--- src/rtl/float_argmax_seq.sv ---
// float_argmax_seq: sequential argmax over a packed vector of N IEEE-754
// single-precision values. One element is examined per clock; the winning
// index and its raw bits are published together with a one-cycle done pulse.
//
// Handshake: start is only looked at while busy is low. The edge that samples
// start=1 in IDLE snapshots `in` and raises busy. Exactly N edges later done
// pulses for one cycle with index/max_val updated and busy low. start while
// busy is dropped, never queued. rst aborts a scan with no done pulse.
//
// Parameter constraint: 2**IDX_W must be >= N so the counter can address
// every element.
module float_argmax_seq #(
  parameter int N     = 10,
  parameter int IDX_W = 4
) (
  input  logic                clk,
  input  logic                rst,
  input  logic                start,
  input  logic [32*N-1:0]     in,
  output logic                busy,
  output logic                done,
  output logic [IDX_W-1:0]    index,
  output logic [31:0]         max_val
);

  // FSM encoding
  localparam logic [0:0] S_IDLE = 1'b0;
  localparam logic [0:0] S_SCAN = 1'b1;

  // Counter value of the final element in a scan
  localparam logic [IDX_W-1:0] LAST = IDX_W'(N - 1);

  // State and datapath registers
  logic [0:0]        state_q,    state_d;
  logic [IDX_W-1:0]  cnt_q,      cnt_d;
  logic [32*N-1:0]   buf_q,      buf_d;
  logic [31:0]       best_val_q, best_val_d;
  logic [IDX_W-1:0]  best_idx_q, best_idx_d;
  logic [IDX_W-1:0]  index_q,    index_d;
  logic [31:0]       max_val_q,  max_val_d;
  logic              done_q,     done_d;

  // Element currently under examination and comparator result
  logic [31:0]       elem;
  logic              elem_gt_best;
  logic              take_elem;
  logic              is_last;

  // Strict IEEE-754 greater-than on raw bits. NaN never wins, any ordinary
  // value beats a NaN, signed zeros are equal, infinities behave as the
  // extreme magnitudes they encode.
  function automatic logic fp_gt(input logic [31:0] a, input logic [31:0] b);
    logic a_nan;
    logic b_nan;
    logic both_zero;
    logic res;
    a_nan     = (a[30:23] == 8'hFF) && (a[22:0] != 23'd0);
    b_nan     = (b[30:23] == 8'hFF) && (b[22:0] != 23'd0);
    both_zero = (a[30:0] == 31'd0) && (b[30:0] == 31'd0);
    if (a_nan) begin
      res = 1'b0;
    end else if (b_nan) begin
      res = 1'b1;
    end else if (both_zero) begin
      res = 1'b0;
    end else if (a[31] != b[31]) begin
      res = ~a[31];
    end else if (!a[31]) begin
      res = (a[30:0] > b[30:0]);
    end else begin
      res = (a[30:0] < b[30:0]);
    end
    return res;
  endfunction

  // Select buffered element cnt_q without a variable part-select
  always_comb begin
    elem = 32'd0;
    for (int i = 0; i < N; i++) begin
      if (cnt_q == IDX_W'(i)) begin
        elem = buf_q[32*i +: 32];
      end
    end
  end

  // Comparator and scan-position decode
  always_comb begin
    elem_gt_best = fp_gt(elem, best_val_q);
    is_last      = (cnt_q == LAST);
    // First element seeds the best unconditionally; later ones only on a
    // strict win, so ties keep the lowest index.
    take_elem    = (cnt_q == '0) || elem_gt_best;
  end

  // Next-state logic for the IDLE/SCAN controller and datapath
  always_comb begin
    state_d    = state_q;
    cnt_d      = cnt_q;
    buf_d      = buf_q;
    best_val_d = best_val_q;
    best_idx_d = best_idx_q;
    index_d    = index_q;
    max_val_d  = max_val_q;
    done_d     = 1'b0;

    case (state_q)
      S_IDLE: begin
        if (start) begin
          buf_d   = in;
          cnt_d   = '0;
          state_d = S_SCAN;
        end
      end

      S_SCAN: begin
        if (take_elem) begin
          best_val_d = elem;
          best_idx_d = cnt_q;
        end
        cnt_d = cnt_q + IDX_W'(1);
        if (is_last) begin
          // Publish the best including the element examined this cycle
          index_d   = best_idx_d;
          max_val_d = best_val_d;
          done_d    = 1'b1;
          cnt_d     = '0;
          state_d   = S_IDLE;
        end
      end

      default: begin
        state_d = S_IDLE;
        cnt_d   = '0;
      end
    endcase
  end

  // Register update with synchronous reset that also aborts a running scan
  always_ff @(posedge clk) begin
    if (rst) begin
      state_q    <= S_IDLE;
      cnt_q      <= '0;
      buf_q      <= '0;
      best_val_q <= 32'd0;
      best_idx_q <= '0;
      index_q    <= '0;
      max_val_q  <= 32'd0;
      done_q     <= 1'b0;
    end else begin
      state_q    <= state_d;
      cnt_q      <= cnt_d;
      buf_q      <= buf_d;
      best_val_q <= best_val_d;
      best_idx_q <= best_idx_d;
      index_q    <= index_d;
      max_val_q  <= max_val_d;
      done_q     <= done_d;
    end
  end

  assign busy    = (state_q == S_SCAN);
  assign done    = done_q;
  assign index   = index_q;
  assign max_val = max_val_q;

endmodule

--- config.mk ---
export PLATFORM = ihp-sg13g2
export DESIGN_NAME = float_argmax_seq
export DESIGN_NICKNAME = d
export VERILOG_FILES = /design/src/rtl/float_argmax_seq.sv
export SDC_FILE = /design/constraint.sdc
export NUM_CORES = 1
export LEC_CHECK = 0
export BUFFER_PORTS_ARGS = -buffer_cell sg13g2_buf_2
export CAP_MARGIN = 10
export CORE_MARGIN = 20
export CORE_UTILIZATION = 58
export DETAILED_ROUTE_END_ITERATION = 10
export HOLD_SLACK_MARGIN = 0.05
export PLACE_DENSITY = 0.87
export SLEW_MARGIN = 20
export SYNTH_ARGS = -nofsm -noshare
export SYNTH_HDL_FRONTEND = slang
export SYNTH_SLANG_ARGS = --single-unit
--- constraint.sdc ---
create_clock -name clk -period 3.1 [get_ports clk]
set_input_delay 0.155 -clock clk [delete_from_list [all_inputs] [get_ports clk]]
set_output_delay 0.155 -clock clk [all_outputs]
set_load 0.05 [all_outputs]
==> results.yml, run 1 <==
worst_setup_path:
  worst-setup-path-type: "reg2reg"
  crit_path_end_kind: "register"
  critPathMaxFanout: 8
  cp-start-kind: "register"
  crit_required_ns: 3.32
  arrival_ns: 3.33
place:
  globalplace.congestion: 0.663
  place_area_um2: 45200
  post-dp-hpwl_mm: 90.7
  portBuffers: 360
global_route:
  grt_util_all_layers_pct: 20.0
  use_metal4_pct: 9.30
  grt_pass1_vias: 23900
  grt_max_degree: 9
  globalRoutemetal3Util_pct: 25.3
  grt-ovfl-total: 0
  grt_use_metal2_pct: 48.7
  antenna_found_initial: 0
  grt.busiest_layer: "Metal2"
  grt_pass1_wl_mm: 199
run_status:
  violations: "negative setup slack"
  status: "finished with violations"
timing:
  relSlewSlack_pct: 63.5
  setup_slack_ns: -0.0143
  max_freq_mhz: 321
  period_minus_slack_ns: 3.11
  clock_skew_ns: 0.0316
  drv_fanout: 0
  finalSetupViolCount: 4
  finalCritPeriodShare_pct: 100
  finalHoldViolations: 0
  tightestPinTransition_ns: 0.915
  slew_viol_final: 0
  finalSetupTns_ns: -0.0280
  hold_slack_ns: 0.0627
routing:
  via_per_inst: 6.92
  wl_mm: 144
  drc_errors: 0
  dr.first_iter.drc_count: 3269
  routedWlPerCell_um: 38.8
  num_vias: 25800
  firstDrtPassIters: 5
  ant_nets: 0
floorplanning:
  io_pins: 361
  start_util_pct: 58.8
  dieArea_um2: 90100
  rows: 68
  die_y_um: 300
  tap_cells: 0
  die_width_um: 300
  coreArea_um2: 66700
yosys:
  ys_ff_latch: 398
  netlist_area_um2: 39300
  synth_cell_type_count: 40
  yosysSeqAreaShare_pct: 49.7
  synth_top_area_cell: "dfrbpq_1"
  synth.area.top_cells: "dfrbpq_1 50%, nand2_1 13%, a21oi_1 8.3%"
  synthCells: 2487
  postSynthAreaPerCell_um2: 15.8
  synthDominantCellAreaShare_pct: 49.7
  ys_warn_count: 1
finish:
  final_common_cell: "nand2_1"
  area_growth_pct: 36.4
  finish.net_count: 4041
  diodes: 0
  drive_above_1_share_pct: 14.5
  design_area_um2: 53500
  mostFrequentLayoutCells: "718 x nand2_1, 402 x buf_2, 398 x tiehi, 395 x dfrbpq_1, 358 x a21oi_1"
power_and_ir_drop:
  ir_worst_vdd_uv: 6960
  powerDensity_nw_per_um2: 257
  p_leak_nw: 1340
clocking:
  htree_levels: 3
  cts_buffer_depth: 3
  cts_tree: "done"
  cts-buffers-inserted: 59
  cts_root_buf: "buf_8"
  cts_sinks: 398
  clk_latency_ns: 0.37
  clk_pin_slew_ns: 0.03
hold_path:
  min_path_type: "in2reg"
run:
  maxCapViolCount: 0
[metrics by stage]
step	instances	setup slack, ns	utilization [%]	total power, mW
2_1_floorplan	2884	0.652	-	8.38
3_3_place_gp	3312	0.104	67.7	8.79
3_5_place_dp	3312	0.0513	67.7	8.84
4_1_cts	3694	0.00916	79.5	13.4
5_1_grt	3723	-0.0523	80.2	14.0
6_report	3723	-0.0143	80.2	13.8
[cell families (layout without fill, tap and decap cells)]
kind of cell / Yosys count / after routing / synth area share [%]
AOI/OAI and AO/OA: 529 / 529 / 12.9
xor gates and xnor gates: 22 / 22 / 0.814
buffers and inverters: 289 / 1128 / 7.47
DFF: 398 / 398 / 49.7
muxes: 128 / 128 / 5.97
other: 1 / 398 / 0.0185
and+or+nand+nor: 1120 / 1120 / 23.2
[final timing paths]
check / slack [ns] / depth (start not counted) / startpoint / endpoint
setup / recovery: -0.01 / 18 / cnt_q[3]$_SDFFE_PP0P_ / best_val_q[21]$_SDFFE_PP0P_
hold / removal: 0.06 / 3 / in[186] / buf_q[186]$_SDFFE_PP0P_
setup reg to reg: -0.01 / 18 / cnt_q[3]$_SDFFE_PP0P_ / best_val_q[21]$_SDFFE_PP0P_
hold reg to reg: 0.28 / 2 / max_val[11]$_SDFFE_PP0P_ / max_val[11]$_SDFFE_PP0P_
[registers in the layout, indices dropped and copies added, names as in the netlist]
signal      count
buf_q         320
busy            1
best_idx_q      4
best_val_q     32
done            1
index           4
cnt_q           4
max_val        32
[worst max-delay path, stage by stage, from the launching register on]
cell and delay, ns:
dfrbpq_1 0.27, buf_2 0.18, buf_1 0.11, nor2b_1 0.21
a22oi_1 0.11, nor2_1 0.17, nor4_2 0.11, buf_1 0.15
and2_1 0.11, nor3_1 0.17, nand3_1 0.23, nor4_2 0.20
o21ai_1 0.14, nand3_1 0.07, nand2_1 0.06, a221oi_1 0.18
buf_2 0.16, buf_4 0.15, mux2_1 0.20
[routing by layer]
metal	up-vias	wire, um
Metal5	-	1540
Metal1	10700	-
Metal3	2932	51800
Metal4	206	29900
Metal2	11900	61100
[power by group]
part | switching [mW] | internal, mW | total, mW
logic | 0.979 | 0.875 | 1.85
clock network | 1.68 | 2.82 | 4.51
registers | 0.152 | 7.25 | 7.41
[cell usage after synthesis]
| master | instances |
|---|---|
| nor4_1 | 16 |
| nand2b_1 | 20 |
| buf_4 | 19 |
| mux4_1 | 1 |
| and4_1 | 13 |
| a22oi_1 | 59 |
| nand3_1 | 83 |
| nor2_1 | 108 |
| nor2b_1 | 22 |
| nor4_2 | 10 |
| dfrbpq_1 | 398 |
| nor3_1 | 14 |
| xnor2_1 | 22 |
| inv_1 | 44 |
| nand3b_1 | 16 |
| buf_1 | 162 |
| a21oi_2 | 2 |
| nor2b_2 | 2 |
| buf_16 | 9 |
| and2_1 | 36 |
| nor3_2 | 5 |
| inv_2 | 2 |
| a221oi_1 | 15 |
| nand2_1 | 719 |
| or4_1 | 1 |
| buf_2 | 28 |
| nand2b_2 | 1 |
| tiehi | 1 |
| and3_1 | 10 |
| inv_4 | 2 |
| a21o_1 | 15 |
| nand2_2 | 1 |
| or2_1 | 13 |
| nand4_1 | 21 |
| buf_8 | 23 |
| nor2_2 | 4 |
| mux2_1 | 127 |
| o21ai_1 | 80 |
| or3_1 | 5 |
| a21oi_1 | 358 |
[final cells by class]
| class | instances | area, um^2 |
|---|---|---|
| flip-flops and latches | 398 | 19500 |
| multi-input cells | 1799 | 16900 |
| repair buffers | 1014 | 11200 |
| tie cells | 398 | 2890 |
| inverters | 48 | 276 |
| clock inverters | 1 | 7.26 |
| clock buffers | 65 | 2750 |
| fillers | 2120 | 13200 |
[timing repair]
item	in CTS	in global routing
setup buffers	0	28
resized for setup	0	49
hold buffers	316	1
hold endpoints to repair	316	1
endpoints found under the setup margin	0	71
No activity file was read; power rests on OpenSTA's default activity.
==> inputs of run 2 (changes only) <==
--- a/config.mk
+++ b/config.mk
@@ -8,10 +8,12 @@
 export BUFFER_PORTS_ARGS = -buffer_cell sg13g2_buf_2
 export CAP_MARGIN = 10
 export CORE_MARGIN = 20
-export CORE_UTILIZATION = 58
+export CORE_UTILIZATION = 59
+export CTS_BUF_LIST = sg13g2_buf_8
 export DETAILED_ROUTE_END_ITERATION = 10
 export HOLD_SLACK_MARGIN = 0.05
-export PLACE_DENSITY = 0.87
+export MAX_ROUTING_LAYER = Metal4
+export PLACE_DENSITY = 0.88
 export SLEW_MARGIN = 20
 export SYNTH_ARGS = -nofsm -noshare
 export SYNTH_HDL_FRONTEND = slang
==> run 2 against run 1 <==
Sequential cell count did not move. Cell area decreased by 2.9%. First-iteration DRC count is 6.8% higher. Worst setup slack worse by 0.20 ns. Clock-buffer cell count stayed put. Fmax fell by 5.9%. Clock power fell by 34%. Global-route usage grew 6.9 points. The flow still finishes with violations (negative setup slack). Non-clock buffer count decreased by 29. Critical path type unchanged. Routed wire length down 2.5%. Power down 11%. Register-to-register slack lost 0.20 ns.
==> results.yml, run 2 (synthesized netlist as in run 1, its figures left out) <==
finish:
  multi_input_area_um2: 17000
  instances_no_fill: 3694
  final-seq-area_um2: 19500
  largest-register: "buf_q"
  mostFrequentLayoutCells: "719 x nand2_1, 406 x buf_2, 398 x tiehi, 395 x dfrbpq_1, 356 x a21oi_1"
  final_common_cell: "nand2_1"
  largest_reg_flops: 320
  area_growth_pct: 32.5
  diodes: 0
  nFillCells: 2236
  design_area_um2: 52000
  drive_above_1_share_pct: 15.3
  final_util_pct: 79.7
  finish.net_count: 4012
floorplanning:
  io_pins: 361
  rows: 67
  die_y_um: 298
  start_util_pct: 60.1
  dieArea_um2: 88800
  coreArea_um2: 65300
  tap_cells: 0
  die_width_um: 298
worst_setup_path:
  worst-setup-path-type: "reg2reg"
  setup.worst_path.start: "cnt_q[0]$_SDFFE_PP0P_"
  crit_path_end_kind: "register"
  regToRegSetupSlack_ns: -0.21
  r2r-start: "cnt_q[0]$_SDFFE_PP0P_"
  arrival_ns: 3.51
  crit_required_ns: 3.30
  critPathMaxFanout: 8
  cp-start-kind: "register"
routing:
  via_per_inst: 6.93
  dr.first_iter.drc_count: 3492
  drc_errors: 0
  ant_nets: 0
  num_vias: 25600
  routedWlPerCell_um: 38.1
  firstDrtPassIters: 10
  wl_mm: 141
power_and_ir_drop:
  combPwrFrac_pct: 15.3
  p_int_mw: 9.67
  powerDensity_nw_per_um2: 236
  pwr-share-clk_pct: 24.3
  p_seq_share_pct: 60.3
  swShare_pct: 21.1
  ir_worst_vdd_uv: 6260
  power_mw: 12.3
  p_leak_nw: 1290
  switchingPower_mw: 2.58
run_status:
  status: "finished with violations"
  violations: "negative setup slack"
timing:
  clock_skew_ns: 0.0241
  period_minus_slack_ns: 3.31
  slew_viol_final: 0
  finalHoldViolations: 0
  finalCritPeriodShare_pct: 107
  drv_fanout: 0
  finalSetupViolCount: 65
  relSlewSlack_pct: 72.0
  hold_slack_ns: 0.0502
  tightestPinTransition_ns: 0.701
  setup_slack_ns: -0.210
  max_freq_mhz: 302
global_route:
  grt-ovfl-total: 0
  grt_util_all_layers_pct: 26.9
  grt_max_degree: 9
  grt_pass1_wl_mm: 194
  antenna_found_initial: 0
  grt_pass1_vias: 23700
place:
  globalplace.congestion: 0.823
  place_area_um2: 45300
  dp_cells: 3323
  portBuffers: 360
  post-dp-hpwl_mm: 91.2
clocking:
  clk_latency_ns: 0.33
  htree_levels: 3
  cts_buffer_depth: 3
  cts_tree: "done"
  clk_pin_slew_ns: 0.04
  cts-buffers-inserted: 59
  cts_root_buf: "buf_8"
  cts_sinks: 398
hold_path:
  hold_path_startpoint: "in[42]"
  min_path_type: "in2reg"
run:
  maxCapViolCount: 0
## run 2: changes by cell type in the layout (fill, tap and decap cells not counted), moves of 3 or more
cell | before | now
buf_8 | 18 | 81
buf_16 | 56 | 0
dlygate4sd3_1 | 317 | 281
buf_1 | 271 | 264
nor3_1 | 14 | 7
nor3_2 | 5 | 12
buf_2 | 402 | 406
nor2b_1 | 19 | 15
nor2b_2 | 5 | 9
buf_4 | 15 | 18
## run 2: power by group through the flow
| stage | sequential (mW) | clock (mW) | combinational, mW |
|---|---|---|---|
| 6_report | 7.39 | 2.98 | 1.88 |
| 3_3_place_gp | 7.43 | 0 | 1.36 |
| 2_1_floorplan | 7.37 | 0 | 1.02 |
| 3_5_place_dp | 7.44 | 0 | 1.41 |
| 4_1_cts | 7.37 | 2.81 | 1.64 |
| 5_1_grt | 7.39 | 3.08 | 1.96 |
## run 2: final cells by class
type	instances	area share (%)
Inverter	48	0.530
Clock buffer	65	2.95
Multi-Input combinational cell	1799	32.6
Clock inverter	1	0.0140
Tie cell	398	5.56
Sequential cell	398	37.5
Timing Repair Buffer	985	20.8
## run 2: per-stage QoR
stage                     TNS, ns  worst slack (ns)
after floorplan                 0             0.652
after global placement          0             0.131
after detailed placement   -0.609           -0.0810
after CTS                       0          0.000229
after global routing       -10.29            -0.237
final                       -7.74            -0.210
## run 2: timing repair
| item | CTS | global route |
|---|---|---|
| endpoints found under the setup margin | 11 | 70 |
| hold buffers | 276 | 5 |
| gates resized for setup | 4 | 74 |
| endpoints found under the hold margin | 275 | 5 |
| setup buffers | 2 | 22 |
| pin swaps | 3 | 21 |
## run 2: worst paths after layout
path	end	depth (start not counted)
setup / recovery	best_val_q[10]$_SDFFE_PP0P_	20
hold reg to reg	max_val[7]$_SDFFE_PP0P_	2
hold / removal	buf_q[42]$_SDFFE_PP0P_	3
setup reg to reg	best_val_q[10]$_SDFFE_PP0P_	20
## run 2: worst max-delay path, stage by stage, from the launching register on
cell      delay [ns]
dfrbpq_2        0.23
buf_1           0.15
nor3_2          0.23
buf_1           0.19
nand3_1         0.31
and4_1          0.24
and2_1          0.16
xnor2_1         0.11
nor2_1          0.09
nand4_1         0.19
buf_1           0.12
nor4_2          0.18
nand2_1         0.12
nand3_1         0.10
buf_1           0.10
buf_1           0.10
a221oi_1        0.10
buf_2           0.14
buf_2           0.10
buf_8           0.09
mux2_1          0.13
## run 2: routing by layer
layer / track usage (%) / vias up / routed length [um]
Metal5: - / - / 0
Metal4: 8.94 / 0 / 29100
Metal3: 25.0 / 3192 / 52600
Metal2: 47.3 / 11700 / 59100
Metal1: - / 10700 / -
==> inputs of run 3 (changes only) <==
--- a/config.mk
+++ b/config.mk
@@ -13,7 +13,7 @@
 export DETAILED_ROUTE_END_ITERATION = 10
 export HOLD_SLACK_MARGIN = 0.05
 export MAX_ROUTING_LAYER = Metal4
-export PLACE_DENSITY = 0.88
+export PLACE_DENSITY = 0.95
 export SLEW_MARGIN = 20
 export SYNTH_ARGS = -nofsm -noshare
 export SYNTH_HDL_FRONTEND = slang
==> run 3 against run 2 <==
Hold slack got worse by 0.019 ns. Worst setup slack got worse by 0.29 ns. Non-clock buffer count rose by 15. Clock-buffer cell count did not move. Critical endpoint is now best_val_q[11]$_SDFFE_PP0P_. The flow finishes with violations (design-rule violations, negative setup slack). Critical path type unchanged. Combinational power rose by 4%. Clock skew rose by 0.0099 ns. Final cell count rose by 0.49%. Power rose by 1.7%.
==> results.yml, run 3 (synthesized netlist as in run 1, its figures left out) <==
floorplanning:
  die_width_um: 298
  tap_cells: 0
  dieArea_um2: 88800
  die_y_um: 298
  io_pins: 361
  coreArea_um2: 65300
  start_util_pct: 60.1
  rows: 67
finish:
  final_common_cell: "nand2_1"
  largest_reg_flops: 320
  area_growth_pct: 32.8
  mostFrequentLayoutCells: "719 x nand2_1, 408 x buf_2, 398 x tiehi, 394 x dfrbpq_1, 355 x a21oi_1"
  diodes: 0
  final-seq-area_um2: 19500
  drive_above_1_share_pct: 15.3
  finish.net_count: 4028
  nFillCells: 2029
  instances_no_fill: 3712
  largest-register: "buf_q"
  multi_input_area_um2: 17000
routing:
  dr.first_iter.drc_count: 5613
  via_per_inst: 7.62
  routedWlPerCell_um: 44.7
  wl_mm: 166
  firstDrtPassIters: 11
  ant_nets: 0
  num_vias: 28300
  drc_errors: 692
clocking:
  htree_levels: 3
  clk_pin_slew_ns: 0.05
  cts_sinks: 398
  cts-buffers-inserted: 60
  clk_latency_ns: 0.36
  cts_buffer_depth: 3
  cts_tree: "done"
  cts_root_buf: "buf_8"
worst_setup_path:
  r2r-start: "cnt_q[3]$_SDFFE_PP0P_"
  crit_required_ns: 3.31
  critPathMaxFanout: 8
  crit_path_end_kind: "register"
  cp-start-kind: "register"
  arrival_ns: 3.81
  ff2ff_path_depth: 20
  worst-setup-path-type: "reg2reg"
  r2r_end: "best_val_q[11]$_SDFFE_PP0P_"
  regToRegSetupSlack_ns: -0.50
timing:
  finalHoldViolations: 0
  relSlewSlack_pct: 73.9
  finalSetupViolCount: 72
  drv_fanout: 0
  setup_slack_ns: -0.501
  period_minus_slack_ns: 3.60
  max_freq_mhz: 278
  finalCritPeriodShare_pct: 116
  clock_skew_ns: 0.0340
  tightestPinTransition_ns: 0.654
  slew_viol_final: 0
global_route:
  grt_util_all_layers_pct: 29.8
  antenna_found_initial: 0
  grt_pass1_vias: 24600
  grt_pass1_wl_mm: 213
  grt_max_degree: 9
  grt-ovfl-total: 0
power_and_ir_drop:
  p_leak_nw: 1320
  ir_worst_vdd_uv: 7670
  powerDensity_nw_per_um2: 239
  power_mw: 12.5
place:
  globalplace.congestion: 0.827
  post-dp-hpwl_mm: 93.8
  portBuffers: 360
  dp_cells: 3323
run_status:
  violations: "design-rule violations, negative setup slack"
  status: "finished with violations"
hold_path:
  worst_hold_path.endpoint: "buf_q[165]$_SDFFE_PP0P_"
  min_path_type: "in2reg"
  hold_path_startpoint: "in[165]"
  hold_depth: 3
run:
  maxCapViolCount: 0
==> run 3: cell count changes in the layout (fill, tap and decap cells not counted), moves of 3 or more <==
| cell | previous run | this run |
|---|---|---|
| buf_1 | 264 | 280 |
| mux2_1 | 127 | 124 |
| nor2b_2 | 9 | 6 |
| buf_4 | 18 | 15 |
| mux2_2 | 0 | 3 |
| nor2b_1 | 15 | 18 |
==> run 3: cell type report <==
type | count | share of cell area, %
Sequential cell | 398 | 37.4
Tie cell | 398 | 5.54
Multi-Input combinational cell | 1799 | 32.5
Timing Repair Buffer | 1000 | 20.9
Clock buffer | 65 | 2.94
Inverter | 48 | 0.550
Clock inverter | 4 | 0.0696
==> run 3: where the power goes <==
group          internal, mW  switching (mW)
sequential             7.23           0.170
clock                  1.56            1.55
combinational         0.840            1.11
total                  9.63            2.83
==> run 3: through the flow <==
stage	cell area [um^2]	setup TNS (ns)	hold WS [ns]	utilization (%)	worst slack (ns)
after floorplan	42100	0	0.261	-	0.652
after global placement	45200	0	0.272	69.3	0.0601
after detailed placement	45200	-1.49	0.278	69.3	-0.0567
after CTS	51300	0	0.0502	78.6	0.00519
after global routing	52100	-20.06	0.0388	79.8	-0.351
final	52100	-30.56	0.0314	79.8	-0.501
==> run 3: timing repair <==
| item | in CTS | in global routing |
|---|---|---|
| hold buffers | 275 | 6 |
| gates resized for setup | 2 | 97 |
| setup buffers | 2 | 37 |
| pin swaps | 1 | 38 |
| setup endpoints to repair | 44 | 71 |
| endpoints found under the hold margin | 275 | 6 |
==> run 3: critical path: stages, from the launching register on <==
cell and delay (ns):
dfrbpq_2 0.23, buf_8 0.10, nand2b_2 0.15, buf_4 0.13, nor2_1 0.26, nand3_1 0.38, nand4_1 0.26, buf_1 0.22
nor2_1 0.09, nor3_2 0.11, nand3_1 0.13, buf_4 0.11, nor4_2 0.18, o21ai_1 0.14, buf_1 0.10, nand3_1 0.06
nand2_1 0.08, a221oi_1 0.20, buf_2 0.18, buf_8 0.12, mux2_1 0.20
==> run 3: worst max-delay path by stage <==
stage / from / to / slack [ns] / cells past startpoint
floorplan: cnt_q[0]$_SDFFE_PP0P_ / max_val[22]$_SDFFE_PP0P_ / 0.65 / 19
global placement: cnt_q[0]$_SDFFE_PP0P_ / best_val_q[16]$_SDFFE_PP0P_ / 0.06 / 19
detailed placement: cnt_q[0]$_SDFFE_PP0P_ / best_val_q[11]$_SDFFE_PP0P_ / -0.06 / 19
CTS: cnt_q[0]$_SDFFE_PP0P_ / best_val_q[17]$_SDFFE_PP0P_ / 0.005 / 19
global route: cnt_q[3]$_SDFFE_PP0P_ / best_val_q[11]$_SDFFE_PP0P_ / -0.35 / 20
finish: cnt_q[3]$_SDFFE_PP0P_ / best_val_q[11]$_SDFFE_PP0P_ / -0.50 / 20
==> run 3: layer usage <==
layer / track usage, % / part of all wire [%] / wire length (um)
Metal5: - / 0 / 0
Metal2: 51.5 / 38 / 62700
Metal3: 28.6 / 38 / 63200
Metal4: 9.66 / 24 / 40100
